Note: the PDK is modified. The flow below ran on ASAP7 with modified .lib files, in which the cells' delays, pin capacitances and power were randomly rescaled. The results are therefore not those of the original ASAP7. The other PDK files (.lef, .gds, wire RC) are unchanged.

File: src/rtl/comptest_regs_pkg.sv
// ----------------------------------------------------------------------------
// comptest_regs_pkg : register map constants and counter helper for spi_regfile
// Rev 1.0
// ----------------------------------------------------------------------------
`default_nettype none

package comptest_regs_pkg;

  localparam int          CNT_W      = 16;
  localparam int          REG_COUNT  = 16;
  localparam int          CFG_COUNT  = 8;
  localparam logic [15:0] ID_DEFAULT = 16'hC0DE;

  localparam logic [6:0] ADDR_ID      = 7'h00;
  localparam logic [6:0] ADDR_CTRL    = 7'h01;
  localparam logic [6:0] ADDR_PULSE   = 7'h02;
  localparam logic [6:0] ADDR_CFG0    = 7'h03;
  localparam logic [6:0] ADDR_SCRATCH = 7'h0B;
  localparam logic [6:0] ADDR_STATUS  = 7'h0C;
  localparam logic [6:0] ADDR_WRCNT   = 7'h0D;
  localparam logic [6:0] ADDR_ERRCNT  = 7'h0E;

  function automatic logic [CNT_W-1:0] sat_inc(input logic [CNT_W-1:0] v);
    return (v == {CNT_W{1'b1}}) ? v : v + 1'b1;
  endfunction

endpackage

`default_nettype wire

File: src/rtl/rise_detect.sv
// ----------------------------------------------------------------------------
// rise_detect : 0->1 detector; a level already high when reset releases is ignored
// Rev 1.0
// ----------------------------------------------------------------------------
`default_nettype none

module rise_detect (
  input  logic clk,
  input  logic reset_n,
  input  logic in,
  output logic rise
);

  logic prev_q;
  logic armed_q;

  // armed_q stays low for the first cycle after reset so a held strobe is absorbed
  always_ff @(posedge clk or negedge reset_n) begin
    if (!reset_n) begin
      prev_q  <= 1'b0;
      armed_q <= 1'b0;
    end else begin
      prev_q  <= in;
      armed_q <= 1'b1;
    end
  end

  assign rise = armed_q & in & ~prev_q;

endmodule

`default_nettype wire

File: src/rtl/spi_regfile.sv
// ----------------------------------------------------------------------------
// spi_regfile : SPI-facing register file (ID, ctrl, pulse, cfg, scratch, counters)
// Optional error counter at 0x0E when REGFILE_ERRCNT_EN is defined.  Rev 1.0
// ----------------------------------------------------------------------------
`default_nettype none

module spi_regfile
  import comptest_regs_pkg::*;
#(
  parameter logic [15:0] ID_VALUE = ID_DEFAULT
) (
  input  logic         sys_clk,
  input  logic         reset_n,
  input  logic         adr_latched,
  input  logic         data_latched,
  input  logic [7:0]   adr,
  input  logic [15:0]  data_wr,
  output logic [15:0]  data_rd,
  input  logic [15:0]  status,
  output logic [15:0]  ctrl,
  output logic [15:0]  pulse,
  output logic [127:0] cfg
);

  logic adr_rise;
  logic data_rise;

  rise_detect u_adr_rise (
    .clk     (sys_clk),
    .reset_n (reset_n),
    .in      (adr_latched),
    .rise    (adr_rise)
  );

  rise_detect u_data_rise (
    .clk     (sys_clk),
    .reset_n (reset_n),
    .in      (data_latched),
    .rise    (data_rise)
  );

  logic [7:0]       adr_q, adr_d;
  logic             rd_pend_q, rd_pend_d;
  logic [15:0]      data_rd_q, data_rd_d;
  logic [15:0]      ctrl_q, ctrl_d;
  logic [15:0]      pulse_q, pulse_d;
  logic [15:0]      cfg_q [CFG_COUNT];
  logic [15:0]      cfg_d [CFG_COUNT];
  logic [15:0]      scratch_q, scratch_d;
  logic [CNT_W-1:0] wrcnt_q, wrcnt_d;
`ifdef REGFILE_ERRCNT_EN
  logic [CNT_W-1:0] errcnt_q, errcnt_d;
  logic             err_inc, err_clr;
`endif

  logic [15:0] rd_word;
  logic [6:0]  rd_idx;
  logic [7:0]  wadr;
  logic [6:0]  widx;
  logic        wr_inc;
  logic        wr_clr;
  logic        cfg_hit;

  assign rd_idx = adr_q[6:0];

  always_comb begin
    rd_word = '0;
    if (rd_idx < 7'(REG_COUNT)) begin
      case (rd_idx)
        ADDR_ID:      rd_word = ID_VALUE;
        ADDR_CTRL:    rd_word = ctrl_q;
        ADDR_SCRATCH: rd_word = scratch_q;
        ADDR_STATUS:  rd_word = status;
        ADDR_WRCNT:   rd_word = wrcnt_q;
`ifdef REGFILE_ERRCNT_EN
        ADDR_ERRCNT:  rd_word = errcnt_q;
`endif
        default:      rd_word = '0;
      endcase
      for (int k = 0; k < CFG_COUNT; k++) begin
        if (rd_idx == ADDR_CFG0 + 7'(k)) rd_word = cfg_q[k];
      end
    end
  end

  // A data edge coinciding with an address edge decodes against the incoming address
  assign wadr = adr_rise ? adr : adr_q;
  assign widx = wadr[6:0];

  always_comb begin
    adr_d     = adr_rise ? adr : adr_q;
    rd_pend_d = adr_rise;
    data_rd_d = rd_pend_q ? rd_word : data_rd_q;
    ctrl_d    = ctrl_q;
    pulse_d   = '0;
    cfg_d     = cfg_q;
    scratch_d = scratch_q;
    wr_inc    = 1'b0;
    wr_clr    = 1'b0;
    cfg_hit   = 1'b0;
`ifdef REGFILE_ERRCNT_EN
    err_clr   = 1'b0;
`endif
    if (data_rise && wadr[7]) begin
      for (int k = 0; k < CFG_COUNT; k++) begin
        if (widx == ADDR_CFG0 + 7'(k)) begin
          cfg_d[k] = data_wr;
          cfg_hit  = 1'b1;
        end
      end
      case (widx)
        ADDR_CTRL: begin
          ctrl_d = data_wr;
          wr_inc = 1'b1;
        end
        ADDR_PULSE: begin
          pulse_d = data_wr;
          wr_inc  = 1'b1;
        end
        ADDR_SCRATCH: begin
          scratch_d = data_wr;
          wr_inc    = 1'b1;
        end
        ADDR_WRCNT: wr_clr = (data_wr == 16'h0000);
`ifdef REGFILE_ERRCNT_EN
        ADDR_ERRCNT: err_clr = (data_wr == 16'h0000);
`endif
        default: wr_inc = cfg_hit;
      endcase
    end
  end

`ifdef REGFILE_ERRCNT_EN
  // Any enabled write that neither stores nor clears is a write to RO/reserved space
  assign err_inc  = data_rise & wadr[7] & ~wr_inc & ~wr_clr & ~err_clr;
  assign errcnt_d = err_clr ? '0 : (err_inc ? sat_inc(errcnt_q) : errcnt_q);
`endif

  assign wrcnt_d = wr_clr ? '0 : (wr_inc ? sat_inc(wrcnt_q) : wrcnt_q);

  always_ff @(posedge sys_clk or negedge reset_n) begin
    if (!reset_n) begin
      adr_q     <= '0;
      rd_pend_q <= 1'b0;
      data_rd_q <= '0;
      ctrl_q    <= '0;
      pulse_q   <= '0;
      scratch_q <= '0;
      wrcnt_q   <= '0;
      for (int k = 0; k < CFG_COUNT; k++) cfg_q[k] <= '0;
    end else begin
      adr_q     <= adr_d;
      rd_pend_q <= rd_pend_d;
      data_rd_q <= data_rd_d;
      ctrl_q    <= ctrl_d;
      pulse_q   <= pulse_d;
      scratch_q <= scratch_d;
      wrcnt_q   <= wrcnt_d;
      for (int k = 0; k < CFG_COUNT; k++) cfg_q[k] <= cfg_d[k];
    end
  end

`ifdef REGFILE_ERRCNT_EN
  always_ff @(posedge sys_clk or negedge reset_n) begin
    if (!reset_n) errcnt_q <= '0;
    else          errcnt_q <= errcnt_d;
  end
`endif

  assign data_rd = data_rd_q;
  assign ctrl    = ctrl_q;
  assign pulse   = pulse_q;

  for (genvar k = 0; k < CFG_COUNT; k++) begin : g_cfg
    assign cfg[16*k +: 16] = cfg_q[k];
  end

endmodule

`default_nettype wire
File: config.mk
export PLATFORM = asap7
export DESIGN_NAME = spi_regfile
export DESIGN_NICKNAME = d
export VERILOG_FILES = /design/src/rtl/comptest_regs_pkg.sv /design/src/rtl/rise_detect.sv /design/src/rtl/spi_regfile.sv
export SDC_FILE = /design/constraint.sdc
export NUM_CORES = 1
export LEC_CHECK = 0
export BUFFER_PORTS_ARGS = -buffer_cell BUFx2_ASAP7_75t_R
export CAP_MARGIN = 10
export CORE_MARGIN = 1
export CORE_UTILIZATION = 55
export CORNER = WC
export CTS_CLUSTER_DIAMETER = 10
export CTS_CLUSTER_SIZE = 10
export DETAILED_ROUTE_END_ITERATION = 16
export GPL_TIMING_DRIVEN = 1
export PLACE_DENSITY = 0.9
export SYNTH_ARGS = -nofsm -noshare
export SYNTH_HDL_FRONTEND = slang
export SYNTH_SLANG_ARGS = --single-unit
export TNS_END_PERCENT = 1
export WC_NLDM_LIB_FILES = /design/modified/asap7sc7p5t_AO_RVT_SS_nldm_211120.lib /design/modified/asap7sc7p5t_INVBUF_RVT_SS_nldm_220122.lib /design/modified/asap7sc7p5t_OA_RVT_SS_nldm_211120.lib /design/modified/asap7sc7p5t_SIMPLE_RVT_SS_nldm_211120.lib /design/modified/asap7sc7p5t_SEQ_RVT_SS_nldm_220123.lib
File: constraint.sdc
# times in ps, capacitances in fF
create_clock -name sys_clk -period 745 [get_ports sys_clk]
set_input_delay 111.75 -clock sys_clk [delete_from_list [all_inputs] [get_ports sys_clk]]
set_output_delay 111.75 -clock sys_clk [all_outputs]
set_load 10 [all_outputs]
File: asap7_excerpts/config.mk
# Excerpt of asap7/config.mk
# The design's config.mk overrides what is set with ?=.
export DONT_USE_CELLS          = *x1p*_ASAP7* *xp*_ASAP7*
export DONT_USE_CELLS          += SDF* ICG*
export PLACE_DENSITY ?= 0.60
export MIN_ROUTING_LAYER       ?= M2
export MIN_CLK_ROUTING_LAYER   ?= M4
export MAX_ROUTING_LAYER       ?= M7
File: asap7_excerpts/tech.lef
# Excerpt of asap7/lef/asap7_tech_1x_201209.lef
LAYER M2
  TYPE ROUTING ;
  DIRECTION HORIZONTAL ;
  WIDTH 0.018 ;
  PITCH 0.045 0.036 ;
END M2
LAYER M3
  TYPE ROUTING ;
  DIRECTION VERTICAL ;
  PITCH 0.036 ;
  WIDTH 0.018 ;
END M3
LAYER M4
  TYPE ROUTING ;
  DIRECTION HORIZONTAL ;
  PITCH 0.048 ;
  WIDTH 0.024 ;
END M4
LAYER M5
  TYPE ROUTING ;
  DIRECTION VERTICAL ;
  PITCH 0.048 ;
  WIDTH 0.024 ;
END M5
LAYER M6
  TYPE ROUTING ;
  DIRECTION HORIZONTAL ;
  PITCH 0.064 ;
  WIDTH 0.032 ;
END M6
LAYER M7
  TYPE ROUTING ;
  DIRECTION VERTICAL ;
  PITCH 0.064 ;
  WIDTH 0.032 ;
  TYPE ROUTING ;
  DIRECTION VERTICAL ;
END M7
# Excerpt of asap7/lef/asap7sc7p5t_28_R_1x_220121a.lef
SITE asap7sc7p5t
  CLASS CORE ;
  SIZE 0.054 BY 0.270 ;
END asap7sc7p5t
File: asap7_excerpts/setRC.tcl
# Excerpt of asap7/setRC.tcl
# Resistance in kohm and capacitance in fF, per um of wire. Final timing uses extracted values instead.
set_layer_rc -layer M2 -resistance 4.62311E-02 -capacitance 1.84542E-01
set_layer_rc -layer M3 -resistance 3.63251E-02 -capacitance 1.53955E-01
set_layer_rc -layer M4 -resistance 2.03083E-02 -capacitance 1.89434E-01
set_layer_rc -layer M5 -resistance 1.93005E-02 -capacitance 1.71593E-01
set_layer_rc -layer M6 -resistance 1.18619E-02 -capacitance 1.76146E-01
set_layer_rc -layer M7 -resistance 1.25311E-02 -capacitance 1.47030E-01
set_wire_rc -signal -resistance 3.23151E-02 -capacitance 1.73323E-01
set_wire_rc -clock -resistance 5.13971E-02 -capacitance 1.44549E-01
File: asap7_excerpts/modified/cells.lib
/* modified .lib: these are not the original PDK's values */
/* Excerpt of the modified library that the flow read. It holds, for a selection of cell families,
   the type with the most instances after synthesis (run 1). Some cells of the worst setup path
   after layout (run 1) are included. Some of that path's arcs have their delay table, with only the
   index points near the path's slews and loads. Of an arc's conditions, only those that set its
   delay on the path are kept. Further tables are examples, with their first few index points only.
   All files have the units and conditions of the first. Other cells, attributes and tables are
   omitted. */
/* /design/modified/asap7sc7p5t_AO_RVT_SS_nldm_211120.lib (modified) */
library (asap7sc7p5t_AO_RVT_SS_nldm_211120) {
  delay_model : table_lookup;
  capacitive_load_unit (1,ff);
  leakage_power_unit : "1pW";
  time_unit : "1ps";
  voltage_unit : "1V";
  input_threshold_pct_fall : 50;
  input_threshold_pct_rise : 50;
  nom_voltage : 0.63;
  output_threshold_pct_fall : 50;
  output_threshold_pct_rise : 50;
  slew_lower_threshold_pct_fall : 10;
  slew_lower_threshold_pct_rise : 10;
  slew_upper_threshold_pct_fall : 90;
  slew_upper_threshold_pct_rise : 90;
  lu_table_template (delay_template_7x7_x1) {
    variable_1 : input_net_transition;
    variable_2 : total_output_net_capacitance;
  }
  power_lut_template (power_template_7x7_x1) {
    variable_1 : input_transition_time;
    variable_2 : total_output_net_capacitance;
  }
  cell (AO21x1_ASAP7_75t_R) {
    area : 0.08748;
    leakage_power () {
      value : 909.475;
    }
    pin (Y) {
      direction : output;
      function : "(A1 * A2) + (B)";
      timing () {
        related_pin : "B";
        timing_sense : positive_unate;
        timing_type : combinational;
        when : "(!A1 * A2)";
        cell_fall (delay_template_7x7_x1) {
          index_1 ("40, 80");
          index_2 ("1.44, 2.88, 5.76");
          values ( \
            "66.3644, 78.303, 100.065", \
            "77.0575, 89.5042, 111.573" \
          );
        }
      }
      internal_power () {
        related_pin : "B";
        when : "(!A1 * !A2)";
        rise_power (power_template_7x7_x1) {
          index_1 ("5, 10");
          index_2 ("0.72, 1.44, 2.88");
          values ( \
            "0.138713, 0.143264, 0.146741", \
            "0.134695, 0.139422, 0.143228" \
          );
        }
      }
    }
    pin (A1) {
      direction : input;
      capacitance : 0.41675;
    }
    pin (A2) {
      direction : input;
      capacitance : 0.427884;
    }
    pin (B) {
      direction : input;
      capacitance : 0.428604;
    }
  }
}
/* /design/modified/asap7sc7p5t_INVBUF_RVT_SS_nldm_220122.lib (modified) */
library (asap7sc7p5t_INVBUF_RVT_SS_nldm_211120) {
  lu_table_template (delay_template_7x7_x1) {
    variable_1 : input_net_transition;
    variable_2 : total_output_net_capacitance;
  }
  power_lut_template (power_template_7x7_x1) {
    variable_1 : input_transition_time;
    variable_2 : total_output_net_capacitance;
  }
  cell (BUFx2_ASAP7_75t_R) {
    area : 0.0729;
    leakage_power () {
      value : 1716.17;
    }
    pin (Y) {
      direction : output;
      function : "A";
      internal_power () {
        related_pin : "A";
        rise_power (power_template_7x7_x1) {
          index_1 ("5, 10");
          index_2 ("1.44, 2.88, 5.76");
          values ( \
            "0.1876, 0.196144, 0.202831", \
            "0.185006, 0.193265, 0.200023" \
          );
        }
      }
    }
    pin (A) {
      direction : input;
      capacitance : 0.450785;
    }
  }
  cell (BUFx3_ASAP7_75t_R) {
    area : 0.08748;
    pin (Y) {
      direction : output;
      function : "A";
      timing () {
        related_pin : "A";
        timing_sense : positive_unate;
        timing_type : combinational;
        cell_rise (delay_template_7x7_x1) {
          index_1 ("160, 320");
          index_2 ("11.52, 23.04, 46.08");
          values ( \
            "121.652, 158.987, 232.684", \
            "151.008, 187.926, 261.843" \
          );
        }
      }
    }
    pin (A) {
      direction : input;
      capacitance : 0.523059;
    }
  }
  cell (INVx1_ASAP7_75t_R) {
    area : 0.04374;
    leakage_power () {
      value : 466.724;
    }
    pin (Y) {
      direction : output;
      function : "!A";
      timing () {
        related_pin : "A";
        timing_sense : negative_unate;
        timing_type : combinational;
        cell_rise (delay_template_7x7_x1) {
          index_1 ("5, 10, 20");
          index_2 ("0.72, 1.44, 2.88");
          values ( \
            "9.73731, 14.3308, 23.4011", \
            "11.4714, 16.0966, 25.1773", \
            "14.9058, 19.6282, 28.7293" \
          );
        }
      }
    }
    pin (A) {
      direction : input;
      capacitance : 0.422499;
    }
  }
}
/* /design/modified/asap7sc7p5t_OA_RVT_SS_nldm_211120.lib (modified) */
library (asap7sc7p5t_OA_RVT_SS_nldm_211120) {
  lu_table_template (delay_template_7x7_x1) {
    variable_1 : input_net_transition;
    variable_2 : total_output_net_capacitance;
  }
  cell (OA21x2_ASAP7_75t_R) {
    area : 0.10206;
    leakage_power () {
      value : 1821.85;
    }
    pin (Y) {
      direction : output;
      function : "(A1 * B) + (A2 * B)";
      timing () {
        related_pin : "A1";
        timing_sense : positive_unate;
        timing_type : combinational;
        cell_rise (delay_template_7x7_x1) {
          index_1 ("5, 10");
          index_2 ("1.44, 2.88");
          values ( \
            "24.4598, 29.1596", \
            "25.7, 30.4063" \
          );
        }
      }
    }
    pin (A1) {
      direction : input;
      capacitance : 0.471965;
    }
    pin (A2) {
      direction : input;
      capacitance : 0.49949;
    }
    pin (B) {
      direction : input;
      capacitance : 0.489079;
    }
  }
}
/* /design/modified/asap7sc7p5t_SIMPLE_RVT_SS_nldm_211120.lib (modified) */
library (asap7sc7p5t_SIMPLE_RVT_SS_nldm_211120) {
  lu_table_template (delay_template_7x7_x1) {
    variable_1 : input_net_transition;
    variable_2 : total_output_net_capacitance;
  }
  cell (AND3x1_ASAP7_75t_R) {
    area : 0.08748;
    leakage_power () {
      value : 1070.54;
    }
    pin (Y) {
      direction : output;
      function : "(A * B * C)";
      timing () {
        related_pin : "C";
        timing_sense : positive_unate;
        timing_type : combinational;
        cell_rise (delay_template_7x7_x1) {
          index_1 ("40, 80");
          index_2 ("11.52, 23.04");
          values ( \
            "113.352, 187.009", \
            "120.132, 193.68" \
          );
        }
      }
    }
    pin (A) {
      direction : input;
      capacitance : 0.565128;
    }
    pin (B) {
      direction : input;
      capacitance : 0.526467;
    }
    pin (C) {
      direction : input;
      capacitance : 0.525653;
    }
  }
  cell (NAND2x1_ASAP7_75t_R) {
    area : 0.08748;
    leakage_power () {
      value : 571.144;
    }
    pin (Y) {
      direction : output;
      function : "(!A) + (!B)";
    }
    pin (A) {
      direction : input;
      capacitance : 0.82316;
    }
    pin (B) {
      direction : input;
      capacitance : 0.822755;
    }
  }
  cell (NAND2x2_ASAP7_75t_R) {
    area : 0.1458;
    pin (Y) {
      direction : output;
      function : "(!A) + (!B)";
      timing () {
        related_pin : "B";
        timing_sense : negative_unate;
        timing_type : combinational;
        cell_rise (delay_template_7x7_x1) {
          index_1 ("20, 40, 80");
          index_2 ("1.44, 2.88");
          values ( \
            "25.8513, 32.8442", \
            "33.9724, 43.1831", \
            "45.3035, 57.6725" \
          );
        }
      }
    }
    pin (A) {
      direction : input;
      capacitance : 1.59419;
    }
    pin (B) {
      direction : input;
      capacitance : 1.70075;
    }
  }
  cell (NAND3x1_ASAP7_75t_R) {
    area : 0.16038;
    pin (Y) {
      direction : output;
      function : "(!A) + (!B) + (!C)";
      timing () {
        related_pin : "A";
        timing_sense : negative_unate;
        timing_type : combinational;
        cell_fall (delay_template_7x7_x1) {
          index_1 ("80, 160");
          index_2 ("1.44, 2.88, 5.76");
          values ( \
            "41.9797, 57.1599, 80.4715", \
            "52.2895, 73.0515, 104.41" \
          );
        }
      }
    }
    pin (A) {
      direction : input;
      capacitance : 1.07272;
    }
    pin (B) {
      direction : input;
      capacitance : 1.04229;
    }
    pin (C) {
      direction : input;
      capacitance : 0.996159;
    }
  }
  cell (NOR2x1_ASAP7_75t_R) {
    area : 0.08748;
    leakage_power () {
      value : 933.246;
    }
    pin (Y) {
      direction : output;
      function : "(!A * !B)";
      timing () {
        related_pin : "A";
        timing_sense : negative_unate;
        timing_type : combinational;
        cell_rise (delay_template_7x7_x1) {
          index_1 ("5, 10, 20");
          index_2 ("0.72, 1.44");
          values ( \
            "17.0125, 22.6857", \
            "19.0037, 24.7189", \
            "22.4507, 28.2086" \
          );
        }
      }
    }
    pin (A) {
      direction : input;
      capacitance : 0.667546;
    }
    pin (B) {
      direction : input;
      capacitance : 0.678514;
    }
  }
  cell (OR3x1_ASAP7_75t_R) {
    area : 0.08748;
    leakage_power () {
      value : 1297.88;
    }
    pin (Y) {
      direction : output;
      function : "(A) + (B) + (C)";
      timing () {
        related_pin : "A";
        timing_sense : positive_unate;
        timing_type : combinational;
        cell_rise (delay_template_7x7_x1) {
          index_1 ("5, 10");
          index_2 ("0.72, 1.44, 2.88");
          values ( \
            "17.9032, 22.4388, 31.1298", \
            "19.5263, 24.0841, 32.8161" \
          );
        }
      }
    }
    pin (A) {
      direction : input;
      capacitance : 0.378934;
    }
    pin (B) {
      direction : input;
      capacitance : 0.352523;
    }
    pin (C) {
      direction : input;
      capacitance : 0.352883;
    }
  }
  cell (TIEHIx1_ASAP7_75t_R) {
    area : 0.04374;
    leakage_power () {
      value : 0.756108;
    }
    pin (H) {
      direction : output;
      function : "1";
    }
  }
  cell (XNOR2x1_ASAP7_75t_R) {
    area : 0.17496;
    leakage_power () {
      value : 1927.71;
    }
    pin (Y) {
      direction : output;
      function : "(A * B) + (!A * !B)";
      timing () {
        related_pin : "A";
        timing_sense : positive_unate;
        timing_type : combinational;
        when : "B";
        cell_rise (delay_template_7x7_x1) {
          index_1 ("5, 10, 20");
          index_2 ("0.72, 1.44");
          values ( \
            "32.629, 36.5605", \
            "34.2876, 38.1278", \
            "38.2565, 41.9551" \
          );
        }
      }
    }
    pin (A) {
      direction : input;
      capacitance : 0.97517;
    }
    pin (B) {
      direction : input;
      capacitance : 0.981344;
    }
  }
}
/* /design/modified/asap7sc7p5t_SEQ_RVT_SS_nldm_220123.lib (modified) */
library (asap7sc7p5t_SEQ_RVT_SS_nldm_220123) {
  lu_table_template (delay_template_7x7) {
    variable_1 : input_net_transition;
    variable_2 : total_output_net_capacitance;
  }
  power_lut_template (passive_power_template_7x1) {
    variable_1 : input_transition_time;
  }
  cell (DFFASRHQNx1_ASAP7_75t_R) {
    area : 0.37908;
    leakage_power () {
      value : 3043.34;
    }
    pin (QN) {
      direction : output;
      function : "IQN";
      timing () {
        related_pin : "CLK";
        timing_sense : non_unate;
        timing_type : rising_edge;
        cell_rise (delay_template_7x7) {
          index_1 ("10, 20, 40");
          index_2 ("1.44, 2.88, 5.76, 11.52");
          values ( \
            "121.266, 140.406, 172.091, 227.182", \
            "126.557, 145.699, 177.385, 232.47", \
            "136.386, 155.524, 187.221, 242.394" \
          );
        }
      }
    }
    pin (CLK) {
      direction : input;
      capacitance : 0.403603;
      internal_power () {
        when : "(!D * !RESETN * !SETN * !QN)";
        rise_power (passive_power_template_7x1) {
          index_1 ("5, 10, 20");
          values ( \
            "0.229249, 0.227552, 0.224862" \
          );
        }
      }
    }
    pin (D) {
      direction : input;
      capacitance : 0.490864;
    }
    pin (RESETN) {
      direction : input;
      capacitance : 0.654743;
    }
    pin (SETN) {
      direction : input;
      capacitance : 0.954561;
    }
    ff (IQN,IQNN) {
      clear : "!SETN";
      clocked_on : "CLK";
      next_state : "!D";
      preset : "!RESETN";
    }
  }
}
# results with the modified .lib
# Yosys cells after proc, flatten, opt, wreduce, memory -nomap -nowiden
# Cells that the tools add are included.
[totals] ff_bits=220 latch_bits=0 ram_bits=0 rom_bits=0 in_bits=44 output_inout_bits=176 word_cells=96 memories=0
[classes] addsub=1 n_mul=0 div_mod_pow=0 n_lt_le_gt_ge=1 eq_ne=26 shifts=0 muxes=28 bitwise=6 n_reduce_logical=16
[op_table] op="two-way mux 16 bit" count=14
[op_table] op="case mux 16 bit (5 select lines)" count=1
[op_table] op="equality test 7 x 4 -> 1 bit (second input constant)" count=11
[op_table] op="equality test 7 x 3 -> 1 bit (second input constant)" count=8
[op_table] op="AND reduction 2 bit" count=11
[op_table] op="equality test 7 x 2 -> 1 bit (second input constant)" count=3
[op_table] op="adder 16 x 1 -> 16 bit (second input constant)" count=1
[op_table] op="equality test 16 bit (second input constant)" count=1
[op_table] op="zero test 16 bit" count=1
[op_table] op="equality test 7 x 1 -> 1 bit (second input constant)" count=2
[op_table] op="two-way mux 1 bit" count=11
[op_table] op="two-way mux 8 bit" count=1
[op_table] op="zero test 7 bit" count=1
[op_table] op="< comparator 7 x 5 -> 1 bit (second input constant)" count=1
[op_table] op="AND 1 bit" count=4
[op_table] op="OR reduction 3 bit" count=1
[op_table] op="inequality test 2 bit (second input constant)" count=1
[op_table] op="inverter 1 bit" count=2
[op_table] op="case mux 1 bit (2 select lines)" count=1
[op_table] op="nonzero test 2 bit" count=1
[op_table] op="logical AND 1 bit" count=1

# Longest topological paths before layout
# Gate-level depths: netlist (run 1).
[logic_depth] word_depth=16 depth_mapped=12 ltp_nobuf=8

# Cells and area by module
# Synthesis (run 1) repeated with hierarchy kept, for this count alone.
[unflattened] cells_unflattened=1343 hier_area_um2=180.092
[by_module_without_submodules] mod="spi_regfile" n_inst=1 cells_each=1333 area_per_inst_um2=178.168 seq_area_each_um2=82.260
[by_module_without_submodules] mod="rise_detect" n_inst=2 cells_each=5 area_per_inst_um2=0.962 seq_area_each_um2=0.758

# Worst setup path before layout (run 1)
# OpenSTA, ideal clock, no wires.
[synth_timing] path_type="flip-flop to flip-flop" startpoint="register adr_q[4]" endpoint="register cfg_q, in the netlist cfg[22]" setup_ps=49.5 t_arrival_ps=647.0 t_required_ps=695.5 slack_ps=48.5 path_stages_with_launch=10 n_path_buf=3 synth_period_minus_slack_ps=696.5 path_cell_list="DFFASRHQNx1 -> NAND3x1 -> AO21x1 -> NAND2x2 -> AND3x1 -> BUFx6f -> NAND2x2 -> BUFx3 -> AO21x1 -> BUFx2"
[synth_between] elab_chain_cells=3
[synth_lines] element="start, declared" line_no="spi_regfile.sv:42" rtl="logic [7:0] adr_q, adr_d;"
[synth_lines] element="start signal, assigned" line_no="spi_regfile.sv:152" rtl="adr_q <= adr_d;"
[synth_lines] element="two-way mux 8 bit"
[synth_lines] element="equality test 7 x 3 -> 1 bit" line_no="spi_regfile.sv:106" rtl="if (widx == ADDR_CFG0 + 7'(k)) begin"
[synth_lines] element="AND reduction 2 bit (no line)"
[synth_lines] element="end, declared" line_no="spi_regfile.sv:47" rtl="logic [15:0] cfg_q [CFG_COUNT];"
# Every way passes these cells.
# A chain may end at the register's enable or synchronous reset.

# Worst setup path after layout (run 1)
[layout_timing] startpoint="register adr_q[6]" endpoint="register cfg_q, in the netlist cfg[26]"
# Same word-level chain as after synthesis.

# Cells and area after synthesis (run 1), for the excerpt's cell types
[synth_cell_usage] lib_cell="DFFASRHQNx1" count=220 total_area_um2=83.398
[synth_cell_usage] lib_cell="INVx1" count=203 total_area_um2=8.879
[synth_cell_usage] lib_cell="AO21x1" count=186 total_area_um2=16.271
[synth_cell_usage] lib_cell="BUFx2" count=174 total_area_um2=12.685
[synth_cell_usage] lib_cell="NOR2x1" count=145 total_area_um2=12.685
[synth_cell_usage] lib_cell="AND3x1" count=85 total_area_um2=7.436
[synth_cell_usage] lib_cell="BUFx3" count=59 total_area_um2=5.161
[synth_cell_usage] lib_cell="NAND2x1" count=26 total_area_um2=2.274
[synth_cell_usage] lib_cell="OR3x1" count=26 total_area_um2=2.274
[synth_cell_usage] lib_cell="OA21x2" count=23 total_area_um2=2.347
[synth_cell_usage] lib_cell="NAND2x2" count=6 total_area_um2=0.875
[synth_cell_usage] lib_cell="NAND3x1" count=2 total_area_um2=0.321
[synth_cell_usage] lib_cell="XNOR2x1" count=1 total_area_um2=0.175
[synth_cell_usage] lib_cell="TIEHIx1" count=1 total_area_um2=0.044
[synth_cell_usage] lib_cell="other types (34)" count=217 total_area_um2=28.664
[synth_cell_usage] lib_cell="all cells" count=1374 total_area_um2=183.489

# Slew, load and delay along the final worst setup path (run 1)
# Extracted parasitics: loads include the wires, and delays are computed at the effective capacitance, not at the whole load.
[layout_launch] path_type="flip-flop to flip-flop" launch_clock_arrival_ps=222.1
[layout_path_arcs] lib_cell="DFFASRHQNx1" pins="CLK -> QN" edge_in_out="rise -> rise" wire_delay_in_ps=0.0 in_slew_ps=34.8 load_cap_fF=3.46 cell_delay_ps=159.3 t_out_ps=381.4
[layout_path_arcs] lib_cell="NAND3x1" pins="A -> Y" edge_in_out="rise -> fall" wire_delay_in_ps=0.2 in_slew_ps=101.1 load_cap_fF=2.15 cell_delay_ps=52.8 t_out_ps=434.4
[layout_path_arcs] lib_cell="AO21x1" pins="B -> Y" edge_in_out="fall -> fall" wire_delay_in_ps=0.1 in_slew_ps=67.3 load_cap_fF=2.90 cell_delay_ps=86.0 t_out_ps=520.5
[layout_path_arcs] lib_cell="NAND2x2" pins="B -> Y" edge_in_out="fall -> rise" wire_delay_in_ps=0.1 in_slew_ps=56.8 load_cap_fF=1.40 cell_delay_ps=38.4 t_out_ps=559.1
[layout_path_arcs] lib_cell="AND3x1" pins="C -> Y" edge_in_out="rise -> rise" wire_delay_in_ps=0.1 in_slew_ps=42.7 load_cap_fF=12.75 cell_delay_ps=120.1 t_out_ps=679.3
[layout_path_arcs] lib_cell="BUFx3" pins="A -> Y" edge_in_out="rise -> rise" wire_delay_in_ps=2.3 in_slew_ps=197.0 load_cap_fF=12.56 cell_delay_ps=130.9 t_out_ps=812.5
[layout_path_arcs] lib_cell="AND3x1" pins="B -> Y" edge_in_out="rise -> rise" wire_delay_in_ps=2.7 in_slew_ps=105.9 load_cap_fF=0.53 cell_delay_ps=51.8 t_out_ps=867.0
[layout_path_arcs] lib_cell="AO21x1" pins="B -> Y" edge_in_out="rise -> rise" wire_delay_in_ps=0.0 in_slew_ps=19.6 load_cap_fF=0.92 cell_delay_ps=39.3 t_out_ps=906.3
[layout_path_end] t_arrival_ps=906.4 t_required_ps=923.1 slack_ps=16.6

# results with the modified .lib
==> out/qor.txt, run 1 <==
PwrDens: 2744 nW/um^2
Critical path class: register to register
CP startpoint kind: register
Initial core utilization: 55.74%
Chip width: 20.27 um
TritonCTS clock tree: done
Fin Clk Skew: 17.10 ps
DRT antenna net count: 0
R2r setup slk: 17 ps
Synth Cell Area: 183.5 um^2
Routed vias/inst: 7.715
Hpwl dp: 3.612 mm
Reg-to-Reg End: cfg[26]$_DFFE_PN0P_
Final TNS setup: 0 ps
Critical R2R Launch: adr_q[6]$_DFF_PN0_
CTS Sinks: 220
M2 WL: 1.258 mm
Switch Pwr: 0.1574 mW
Hold buffer count at CTS: 41
GRT overflow: 0
Final Instance Count excl. Fillers: 1800
Reg2Reg Depth: 7
Worst EP required: 923 ps
Leakage: 1708 nW
Combinational fraction of design power: 20.8%
Worst min path class: input pin to register
CP arrival: 906 ps
Sequential power share: 43.8%
Residual DRC: 0
Sw Share: 28.28%
Final #Nets: 1712
Skew-Pair Late Insertion Delay: 223 ps
Outcome: finished, final reports clean
FP Rows: 67
Slew at the pin with the worst max-slew slack: 288.6 ps
First-pass GRT wire length: 7.058 mm
Pre-CTS setup slack: 30.94 ps
Number of placed cells counting well taps: 1729
Area grow syn2layout: 10.54%
Wire length on M4: 881 um
Cts bufs inserted: 25
WL M3: 2.486 mm
Post-layout min period: 728.4 ps
Die ar.: 410.7 um^2
Die Span Y: 20.27 um
Synth Flop Type: DFFASRHQNx1
Area after DPL: 195.2 um^2
Clk pwr share: 35.4%
Vias: 13887
Vias in the first global route: 12325
Yosys warns: 1
Seq/Total Area, Yosys: 45.45%
CP max FO: 19
CTS H-tree depth: 1
Core box area: 329.2 um^2
Critical path capture point type: register
CP endpoint: cfg[26]$_DFFE_PN0P_
Final Cell Area: 202.8 um^2
Number of port buffers: 219
Async S/R FF share, synth: 100.0%
RePlAce Congestion: 0.6318
Period Utilization, post-route: 97.77%
CTS Buffer Depth: 3
Fmax: 1.373 GHz
RSZ-0062 raised after global routing: no
Total GRT Usage: 13.86%
Final WL: 4.860 mm
Setup-failing EPs final: 0
Fraction of layout cells with a size suffix above 1: 26.47%
I/O pin cnt: 220
Final WS setup: 16.63 ps
Drt wl/cell: 2.700 um
Post-synthesis average cell area: 0.1335 um^2
Slew HR: 9.815%
Netlist cell types: 48
Max-cap violations: 0
Synthesized flop and latch total: 220
Int Pwr: 0.3975 mW
DRT iter0 DRCs: 516
Worst IR drop on VDD: 1.467 mV
Reg clk slew, reported paths: 35 ps
Slew Limit Fails: 0
First-pass DRT Iterations: 4
Mapped Cells: 1374
Largest net degree at the start of global routing: 71
Worst Setup SP: adr_q[6]$_DFF_PN0_
Diodes inserted: 0
Setup bufs post-CTS: 0
Clock root cell: BUFx4
Final hold violations: 0
-- power by group through the flow --
stage	Combinational, mW	Clock (mW)	Sequential (mW)
3_5_place_dp	0.110	0	0.250
6_report	0.116	0.197	0.244
3_3_place_gp	0.108	0	0.250
4_1_cts	0.114	0.196	0.243
5_1_grt	0.119	0.204	0.244
2_1_floorplan	0.0891	0	0.248
-- stage by stage --
step / utilization (%) / total power [mW] / hold WS (ps)
after floorplan: - / 0.3372 / 71.64
after global placement: 59.31 / 0.3582 / 117.0
after detailed placement: 59.31 / 0.3595 / 120.3
after CTS: 61.50 / 0.5529 / 0.4712
after global routing: 61.61 / 0.5675 / 1.763
final: 61.61 / 0.5566 / 7.943
-- final cells by class --
| type | count | area [um^2] |
|---|---|---|
| Inverter | 208 | 9.258 |
| Tie cell | 221 | 9.667 |
| Sequential cell | 220 | 83.40 |
| Clock buffer | 25 | 4.155 |
| Timing Repair Buffer | 298 | 22.73 |
| Multi-Input combinational cell | 694 | 69.71 |
| Fill cell | 1627 | 126.4 |
| Tap cell | 134 | 3.907 |
-- cell families (layout without fill, tap and decap cells) --
family	count (synthesis)	in the layout	synth area share, %
buf+inv	459	531	16.54
simple gates	355	355	17.85
compound gates	338	338	20.05
flops	220	220	45.45
other cells	1	221	0.02384
xor+xnor	1	1	0.09535
-- synth_stat cells (5+ instances only) --
master,number,area (um^2)
OAI22x1,12,1.750
OR4x1,17,1.735
NOR2x1,145,12.68
NAND2x2,6,0.8748
OA211x2,21,2.449
OA22x2,9,1.312
AND3x1,85,7.436
AND2x4,5,0.7290
OAI21x1,9,1.050
OR2x2,13,1.137
AOI21x1,6,0.6998
INVx1,203,8.879
AND2x2,14,1.225
AND4x1,5,0.5103
AO32x1,9,1.050
OA222x2,9,1.575
OA21x2,23,2.347
OR3x1,26,2.274
AOI22x1,10,1.458
AO221x1,27,3.937
BUFx12f,6,1.575
BUFx2,174,12.68
BUFx3,59,5.161
DFFASRHQNx1,220,83.40
AO21x1,186,16.27
NAND2x1,26,2.274
OR5x1,6,0.6998
BUFx6f,9,1.312
-- worst max-delay path: stages (launching register included) --
cell and delay [ps]:
DFFASRHQNx1 159, NAND3x1 53, AO21x1 86, NAND2x2 38, AND3x1 120, BUFx3 131, AND3x1 52, AO21x1 39
-- metal layers --
layer / GRT usage (%) / share of wire (%) / vias up
M1: - / - / 4718
M2: 28.71 / 26 / 7267
M3: 30.04 / 51 / 1659
M4: 4.945 / 18 / 237
M5: 3.877 / 4.8 / 6
M6: 0 / 0.041 / 0
M7: 0 / 0 / -
-- registers in the layout, summed over array words and instances, names as in the netlist, 8 cells and up --
register,cells
adr_q,8
cfg,128
ctrl,16
data_rd,16
pulse,16
scratch_q,16
wrcnt_q,16
-- worst min path at each step --
stage | startpoint | endpoint | cells after the start
2_1_floorplan | reset_n | adr_q[0]$_DFF_PN0_ | 0
3_3_place_gp | adr_q[7]$_DFF_PN0_ | adr_q[7]$_DFF_PN0_ | 2
3_5_place_dp | data_rd[13]$_DFFE_PN0P_ | data_rd[13]$_DFFE_PN0P_ | 1
4_1_cts | adr[7] | adr_q[7]$_DFF_PN0_ | 4
5_1_grt | data_wr[6] | pulse[6]$_DFF_PN0_ | 3
6_report | adr[3] | adr_q[3]$_DFF_PN0_ | 5
-- cell usage in the layout (no fill, tap or decap), types with 12 or more instances in the layout --
master / synthesis / routed
DFFASRHQNx1: 220 / 220
OR2x2: 13 / 13
NAND2x1: 26 / 26
OA211x2: 21 / 21
BUFx2: 174 / 263
AND3x1: 85 / 85
BUFx8: 0 / 23
BUFx3: 59 / 27
AO221x1: 27 / 27
NOR2x1: 145 / 145
OR4x1: 17 / 17
AO21x1: 186 / 186
AND2x2: 14 / 14
INVx1: 203 / 203
TIEHIx1: 1 / 221
OAI22x1: 12 / 12
OR3x1: 26 / 26
OA21x2: 23 / 23
Power figures use the tool's default switching activity.
==> inputs of run 2 (changes only) <==
Settings changed: RECOVER_POWER set to 50.
# results with the modified .lib
==> out/qor.txt, run 2 (synthesis gave the netlist of run 1 again) <==
Final TNS setup: 0 ps
First-pass DRT Iterations: 4
CTS H-tree depth: 1
Fmax: 1.369 GHz
Final hold violations: 0
CTS Sinks: 220
Routed vias/inst: 7.716
Hold Path Depth: 5
Hpwl dp: 3.612 mm
Reg2Reg Depth: 7
CP startpoint kind: register
Setup-failing EPs final: 0
Reg clk slew, reported paths: 35 ps
TritonCTS clock tree: done
FP Rows: 67
Skew-Pair Late Insertion Delay: 222 ps
Critical path class: register to register
Switch Pwr: 0.1574 mW
Critical R2R Launch: adr_q[5]$_DFF_PN0_
Final WS setup: 14.77 ps
Int Pwr: 0.3972 mW
Leakage: 1698 nW
Vias in the first global route: 12325
Slew Limit Fails: 224
Number of placed cells counting well taps: 1729
PwrDens: 2750 nW/um^2
Residual DRC: 0
Reg-to-Reg End: cfg[20]$_DFFE_PN0P_
Clock root cell: BUFx4
Period Utilization, post-route: 98.02%
DRT iter0 DRCs: 523
Combinational fraction of design power: 20.7%
Clk pwr share: 35.4%
M2 WL: 1.301 mm
Cts bufs inserted: 25
Commonest non-fill, non-tap cell in the layout: BUFx2
Sequential power share: 43.9%
Sw Share: 28.30%
Slew HR: -113.7%
Pre-CTS setup slack: 30.94 ps
Hold buffer count at CTS: 41
Max FFs per register: 128
Largest net degree at the start of global routing: 71
Vias: 13888
Diodes inserted: 0
Post-layout min period: 730.2 ps
RSZ-0062 raised after global routing: no
DRT antenna net count: 0
Hold Path Sink: adr_q[3]$_DFF_PN0_
GRT overflow: 0
Final Core Density: 61.46%
Total GRT Usage: 13.86%
First-pass GRT wire length: 7.058 mm
Worst EP required: 923 ps
Critical path capture point type: register
Wire length on M4: 848 um
CP arrival: 908 ps
CTS Buffer Depth: 3
Slew at the pin with the worst max-slew slack: 683.7 ps
Hold wc startpoint: adr[3]
CP max FO: 19
Die ar.: 410.7 um^2
RePlAce Congestion: 0.6318
Max-cap violations: 0
Worst min path class: input pin to register
Initial core utilization: 55.74%
Fraction of layout cells with a size suffix above 1: 26.29%
Final Instance Count excl. Fillers: 1800
R2r setup slk: 15 ps
Final #Nets: 1712
Area grow syn2layout: 10.27%
Number of port buffers: 219
Drt wl/cell: 2.707 um
Most frequent cells in the layout: 269 x BUFx2, 221 x TIEHIx1, 220 x DFFASRHQNx1, 203 x INVx1, 188 x AO21x1
Die Span Y: 20.27 um
Chip width: 20.27 um
Setup bufs post-CTS: 0
Fin Clk Skew: 16.29 ps
WL M3: 2.488 mm
Final WL: 4.873 mm
# fillers: 1640
Failing checks: slew limit
Outcome: finished with violations
Core box area: 329.2 um^2
I/O pin cnt: 220
Worst IR drop on VDD: 1.464 mV
[run 2: changes by cell type in the layout (fill, tap and decap cells not counted)]
cell,change
AO21x2,-2
AO21x1,+2
NAND2x2,-1
BUFx3,-1
BUFx8,-1
NAND2x1,+1
BUFx6f,-4
BUFx2,+6
[run 2: worst max-delay path by stage]
| stage | from | endpoint | slack, ps |
|---|---|---|---|
| after floorplan | adr_q[4]$_DFF_PN0_ | cfg[22]$_DFFE_PN0P_ | 48 |
| after global placement | adr_latched | cfg[24]$_DFFE_PN0P_ | 51 |
| after detailed placement | adr_latched | cfg[26]$_DFFE_PN0P_ | 31 |
| after CTS | u_adr_rise.prev_q$_DFF_PN0_ | cfg[26]$_DFFE_PN0P_ | 30 |
| after global routing | adr_q[6]$_DFF_PN0_ | cfg[36]$_DFFE_PN0P_ | 4 |
| final | adr_q[5]$_DFF_PN0_ | cfg[20]$_DFFE_PN0P_ | 15 |
[run 2: critical path, stage by stage (launching register included)]
cell	delay [ps]
DFFASRHQNx1	159
NAND3x1	54
AO21x1	87
NAND2x2	39
AND3x1	120
BUFx3	132
AND3x1	52
AO21x1	39
[run 2: per-layer routing]
metal | GRT usage (%) | up-vias | share of wire [%]
M5 | 3.877 | 4 | 4.7
M6 | 0 | 2 | 0.021
M2 | 28.71 | 7346 | 27
M1 | - | 4718 | -
M3 | 30.04 | 1575 | 51
M4 | 4.945 | 243 | 17
M7 | 0 | - | 0.041
[run 2: cell type report]
cell class	count	area, um^2	area share (%)
Clock buffer	25	4.155	2.054
Inverter	208	9.258	4.576
Multi-Input combinational cell	694	69.62	34.41
Sequential cell	220	83.40	41.22
Tap cell	134	3.907	1.931
Tie cell	221	9.667	4.778
Timing Repair Buffer	298	22.32	11.03
[run 2: through the flow]
step	total power [mW]	cell area (um^2)	hold WS, ps
after floorplan	0.3372	193.1	71.64
after global placement	0.3582	195.2	117.0
after detailed placement	0.3595	195.2	120.3
after CTS	0.5529	202.5	0.4712
after global routing	0.5672	202.3	1.763
final	0.5563	202.3	9.570
[run 2: power groups by stage]
stage	registers (mW)	logic [mW]	clock network [mW]
after floorplan	0.248	0.0891	0
after global placement	0.250	0.108	0
after detailed placement	0.250	0.110	0
after CTS	0.243	0.114	0.196
after global routing	0.245	0.118	0.204
final	0.244	0.115	0.197
==> inputs of run 3 (changes only) <==
Settings changed: CORE_UTILIZATION 55 to 35, PLACE_DENSITY 0.9 to 0.66, SKIP_LAST_GASP set to 1.
# results with the modified .lib
==> out/qor.txt, run 3 (synthesis gave the netlist of run 1 again) <==
Outcome: finished with violations
Failing checks: slew limit
Final Instance Count excl. Fillers: 1834
Reg clk slew, reported paths: 27 ps
Wire length on M4: 740 um
Buf/Inv on CP: 3
Number of port buffers: 219
Reg-to-Reg End: cfg[39]$_DFFE_PN0P_
Period Utilization, post-route: 98.72%
Final #Nets: 1709
CTS Buffer Depth: 3
CP startpoint kind: register
CP endpoint: cfg[39]$_DFFE_PN0P_
RePlAce Congestion: 0.6191
Reg2Reg Depth: 8
Worst EP required: 903 ps
Largest net degree at the start of global routing: 62
Clock root cell: BUFx8
WL M3: 2.784 mm
Critical path capture point type: register
CP dominant cell by count: OA21x2
Diodes inserted: 0
CP max FO: 15
CP max stage cell: DFFASRHQNx1
Worst IR drop on VDD: 1.755 mV
Setup-failing EPs final: 0
Commonest non-fill, non-tap cell in the layout: BUFx2
Skew-Pair Late Insertion Delay: 212 ps
GRT overflow: 0
M2 WL: 1.750 mm
Power after layout: 0.7157 mW
R2r setup slk: 10 ps
Most frequent cells in the layout: 258 x BUFx2, 221 x TIEHIx1, 220 x DFFASRHQNx1, 204 x INVx1, 188 x AO21x1
Chip width: 24.90 um
Core box area: 518.1 um^2
DRT iter0 DRCs: 368
Fraction of layout cells with a size suffix above 1: 26.29%
Slew Limit Fails: 201
Crit-path cells: INVx5, NAND2x2, INVx1, OA21x2, AND3x1, BUFx3, AO21x1, OA21x2
Residual DRC: 0
Uppermost layer routed: M7
Cell depth of the worst setup path: 8
CTS H-tree depth: 1
Max FFs per register: 128
DRT antenna net count: 0
Cts bufs inserted: 26
CTS Sinks: 220
RSZ-0062 raised after global routing: yes
First-pass DRT Iterations: 4
FP Rows: 84
Vias in the first global route: 12072
Vias: 13976
PwrDens: 3445 nW/um^2
Slew HR: -91.50%
Die ar.: 619.8 um^2
Worst Setup SP: u_data_rise.armed_q$_DFF_PN0_
Fin Clk Skew: 19.79 ps
Worst min path class: input pin to register
Total GRT Usage: 10.30%
Routed vias/inst: 7.621
Crit path largest cell delay: 162 ps
TritonCTS clock tree: done
Area grow syn2layout: 13.23%
Post-layout min period: 735.5 ps
Critical R2R Launch: u_data_rise.armed_q$_DFF_PN0_
Drt wl/cell: 2.974 um
Critical path class: register to register
Slew at the pin with the worst max-slew slack: 612.8 ps
Fmax: 1.360 GHz
Final WL: 5.455 mm
Initial core utilization: 35.42%
First-pass GRT wire length: 7.655 mm
Leakage: 1804 nW
CP arrival: 893 ps
Max-cap violations: 0
Hpwl dp: 4.075 mm
I/O pin cnt: 220
Final hold violations: 0
Die Span Y: 24.90 um
Critical path's top delay family: buffers and inverters
Number of placed cells counting well taps: 1771
run 3: cell types whose count changed in the layout (fill, tap and decap cells not counted), sizes merged:
cell | before | now
BUF | 323 | 320
INV | 208 | 210
CKINVDC | 0 | 1
run 3: worst reg2reg max path, stage by stage (launching register included):
cell and delay (ps):
DFFASRHQNx1 162, INVx5 33, NAND2x2 39, INVx1 50, OA21x2 48, AND3x1 124
BUFx3 133, AO21x1 65, OA21x2 28
run 3: worst min path at each step:
stage | start | end | slack (ps) | cells past startpoint
final | adr[4] | adr_q[4]$_DFF_PN0_ | 15 | 4
after global routing | adr[7] | adr_q[7]$_DFF_PN0_ | 6 | 4
after CTS | adr[1] | adr_q[1]$_DFF_PN0_ | 3 | 5
after detailed placement | data_rd[0]$_DFFE_PN0P_ | data_rd[0]$_DFFE_PN0P_ | 120 | 1
after global placement | data_rd[9]$_DFFE_PN0P_ | data_rd[9]$_DFFE_PN0P_ | 119 | 1
after floorplan | reset_n | adr_q[0]$_DFF_PN0_ | 72 | 0
run 3: timing repair:
| action | in CTS | in global routing |
|---|---|---|
| setup buffers | 0 | 1 |
| hold endpoints to repair | 73 | 0 |
| hold buffers | 33 | 0 |
| setup endpoints to repair | 0 | 4 |
run 3: routing by layer:
| metal | vias to the layer above | GRT usage, % |
|---|---|---|
| M4 | 180 | 3.073 |
| M1 | 4715 | - |
| M7 | - | 0 |
| M6 | 2 | 0 |
| M3 | 1203 | 22.16 |
| M5 | 4 | 2.180 |
| M2 | 7872 | 22.58 |
run 3: layout make-up:
class	instances	area, um^2
clock buffer	26	7.902
fill	2530	310.3
clock inverter	3	0.6124
tie	221	9.667
tap	168	4.899
sequential	220	83.40
inverter	208	9.244
multi-input combinational	694	69.68
timing repair buffer	294	22.37
run 3: stage by stage:
step                TNS [ps]  area [um^2]  setup WS (ps)  hold slack, ps  utilization [%]
detailed placement         0        197.0          23.70           119.9            38.04
floorplan                  0        193.1          48.49           71.64                -
global placement           0        197.0          28.16           118.7            38.04
finish                     0        207.8          9.535           14.76            40.10
CTS                        0        208.0          5.745           3.330            40.16
global route          -40.17        207.8         -7.285           5.561            40.10
run 3: where the power goes:
part	internal (mW)	switching, mW
Clock	0.249	0.105
Combinational	0.0460	0.0687
Sequential	0.236	0.00789
Total	0.532	0.182
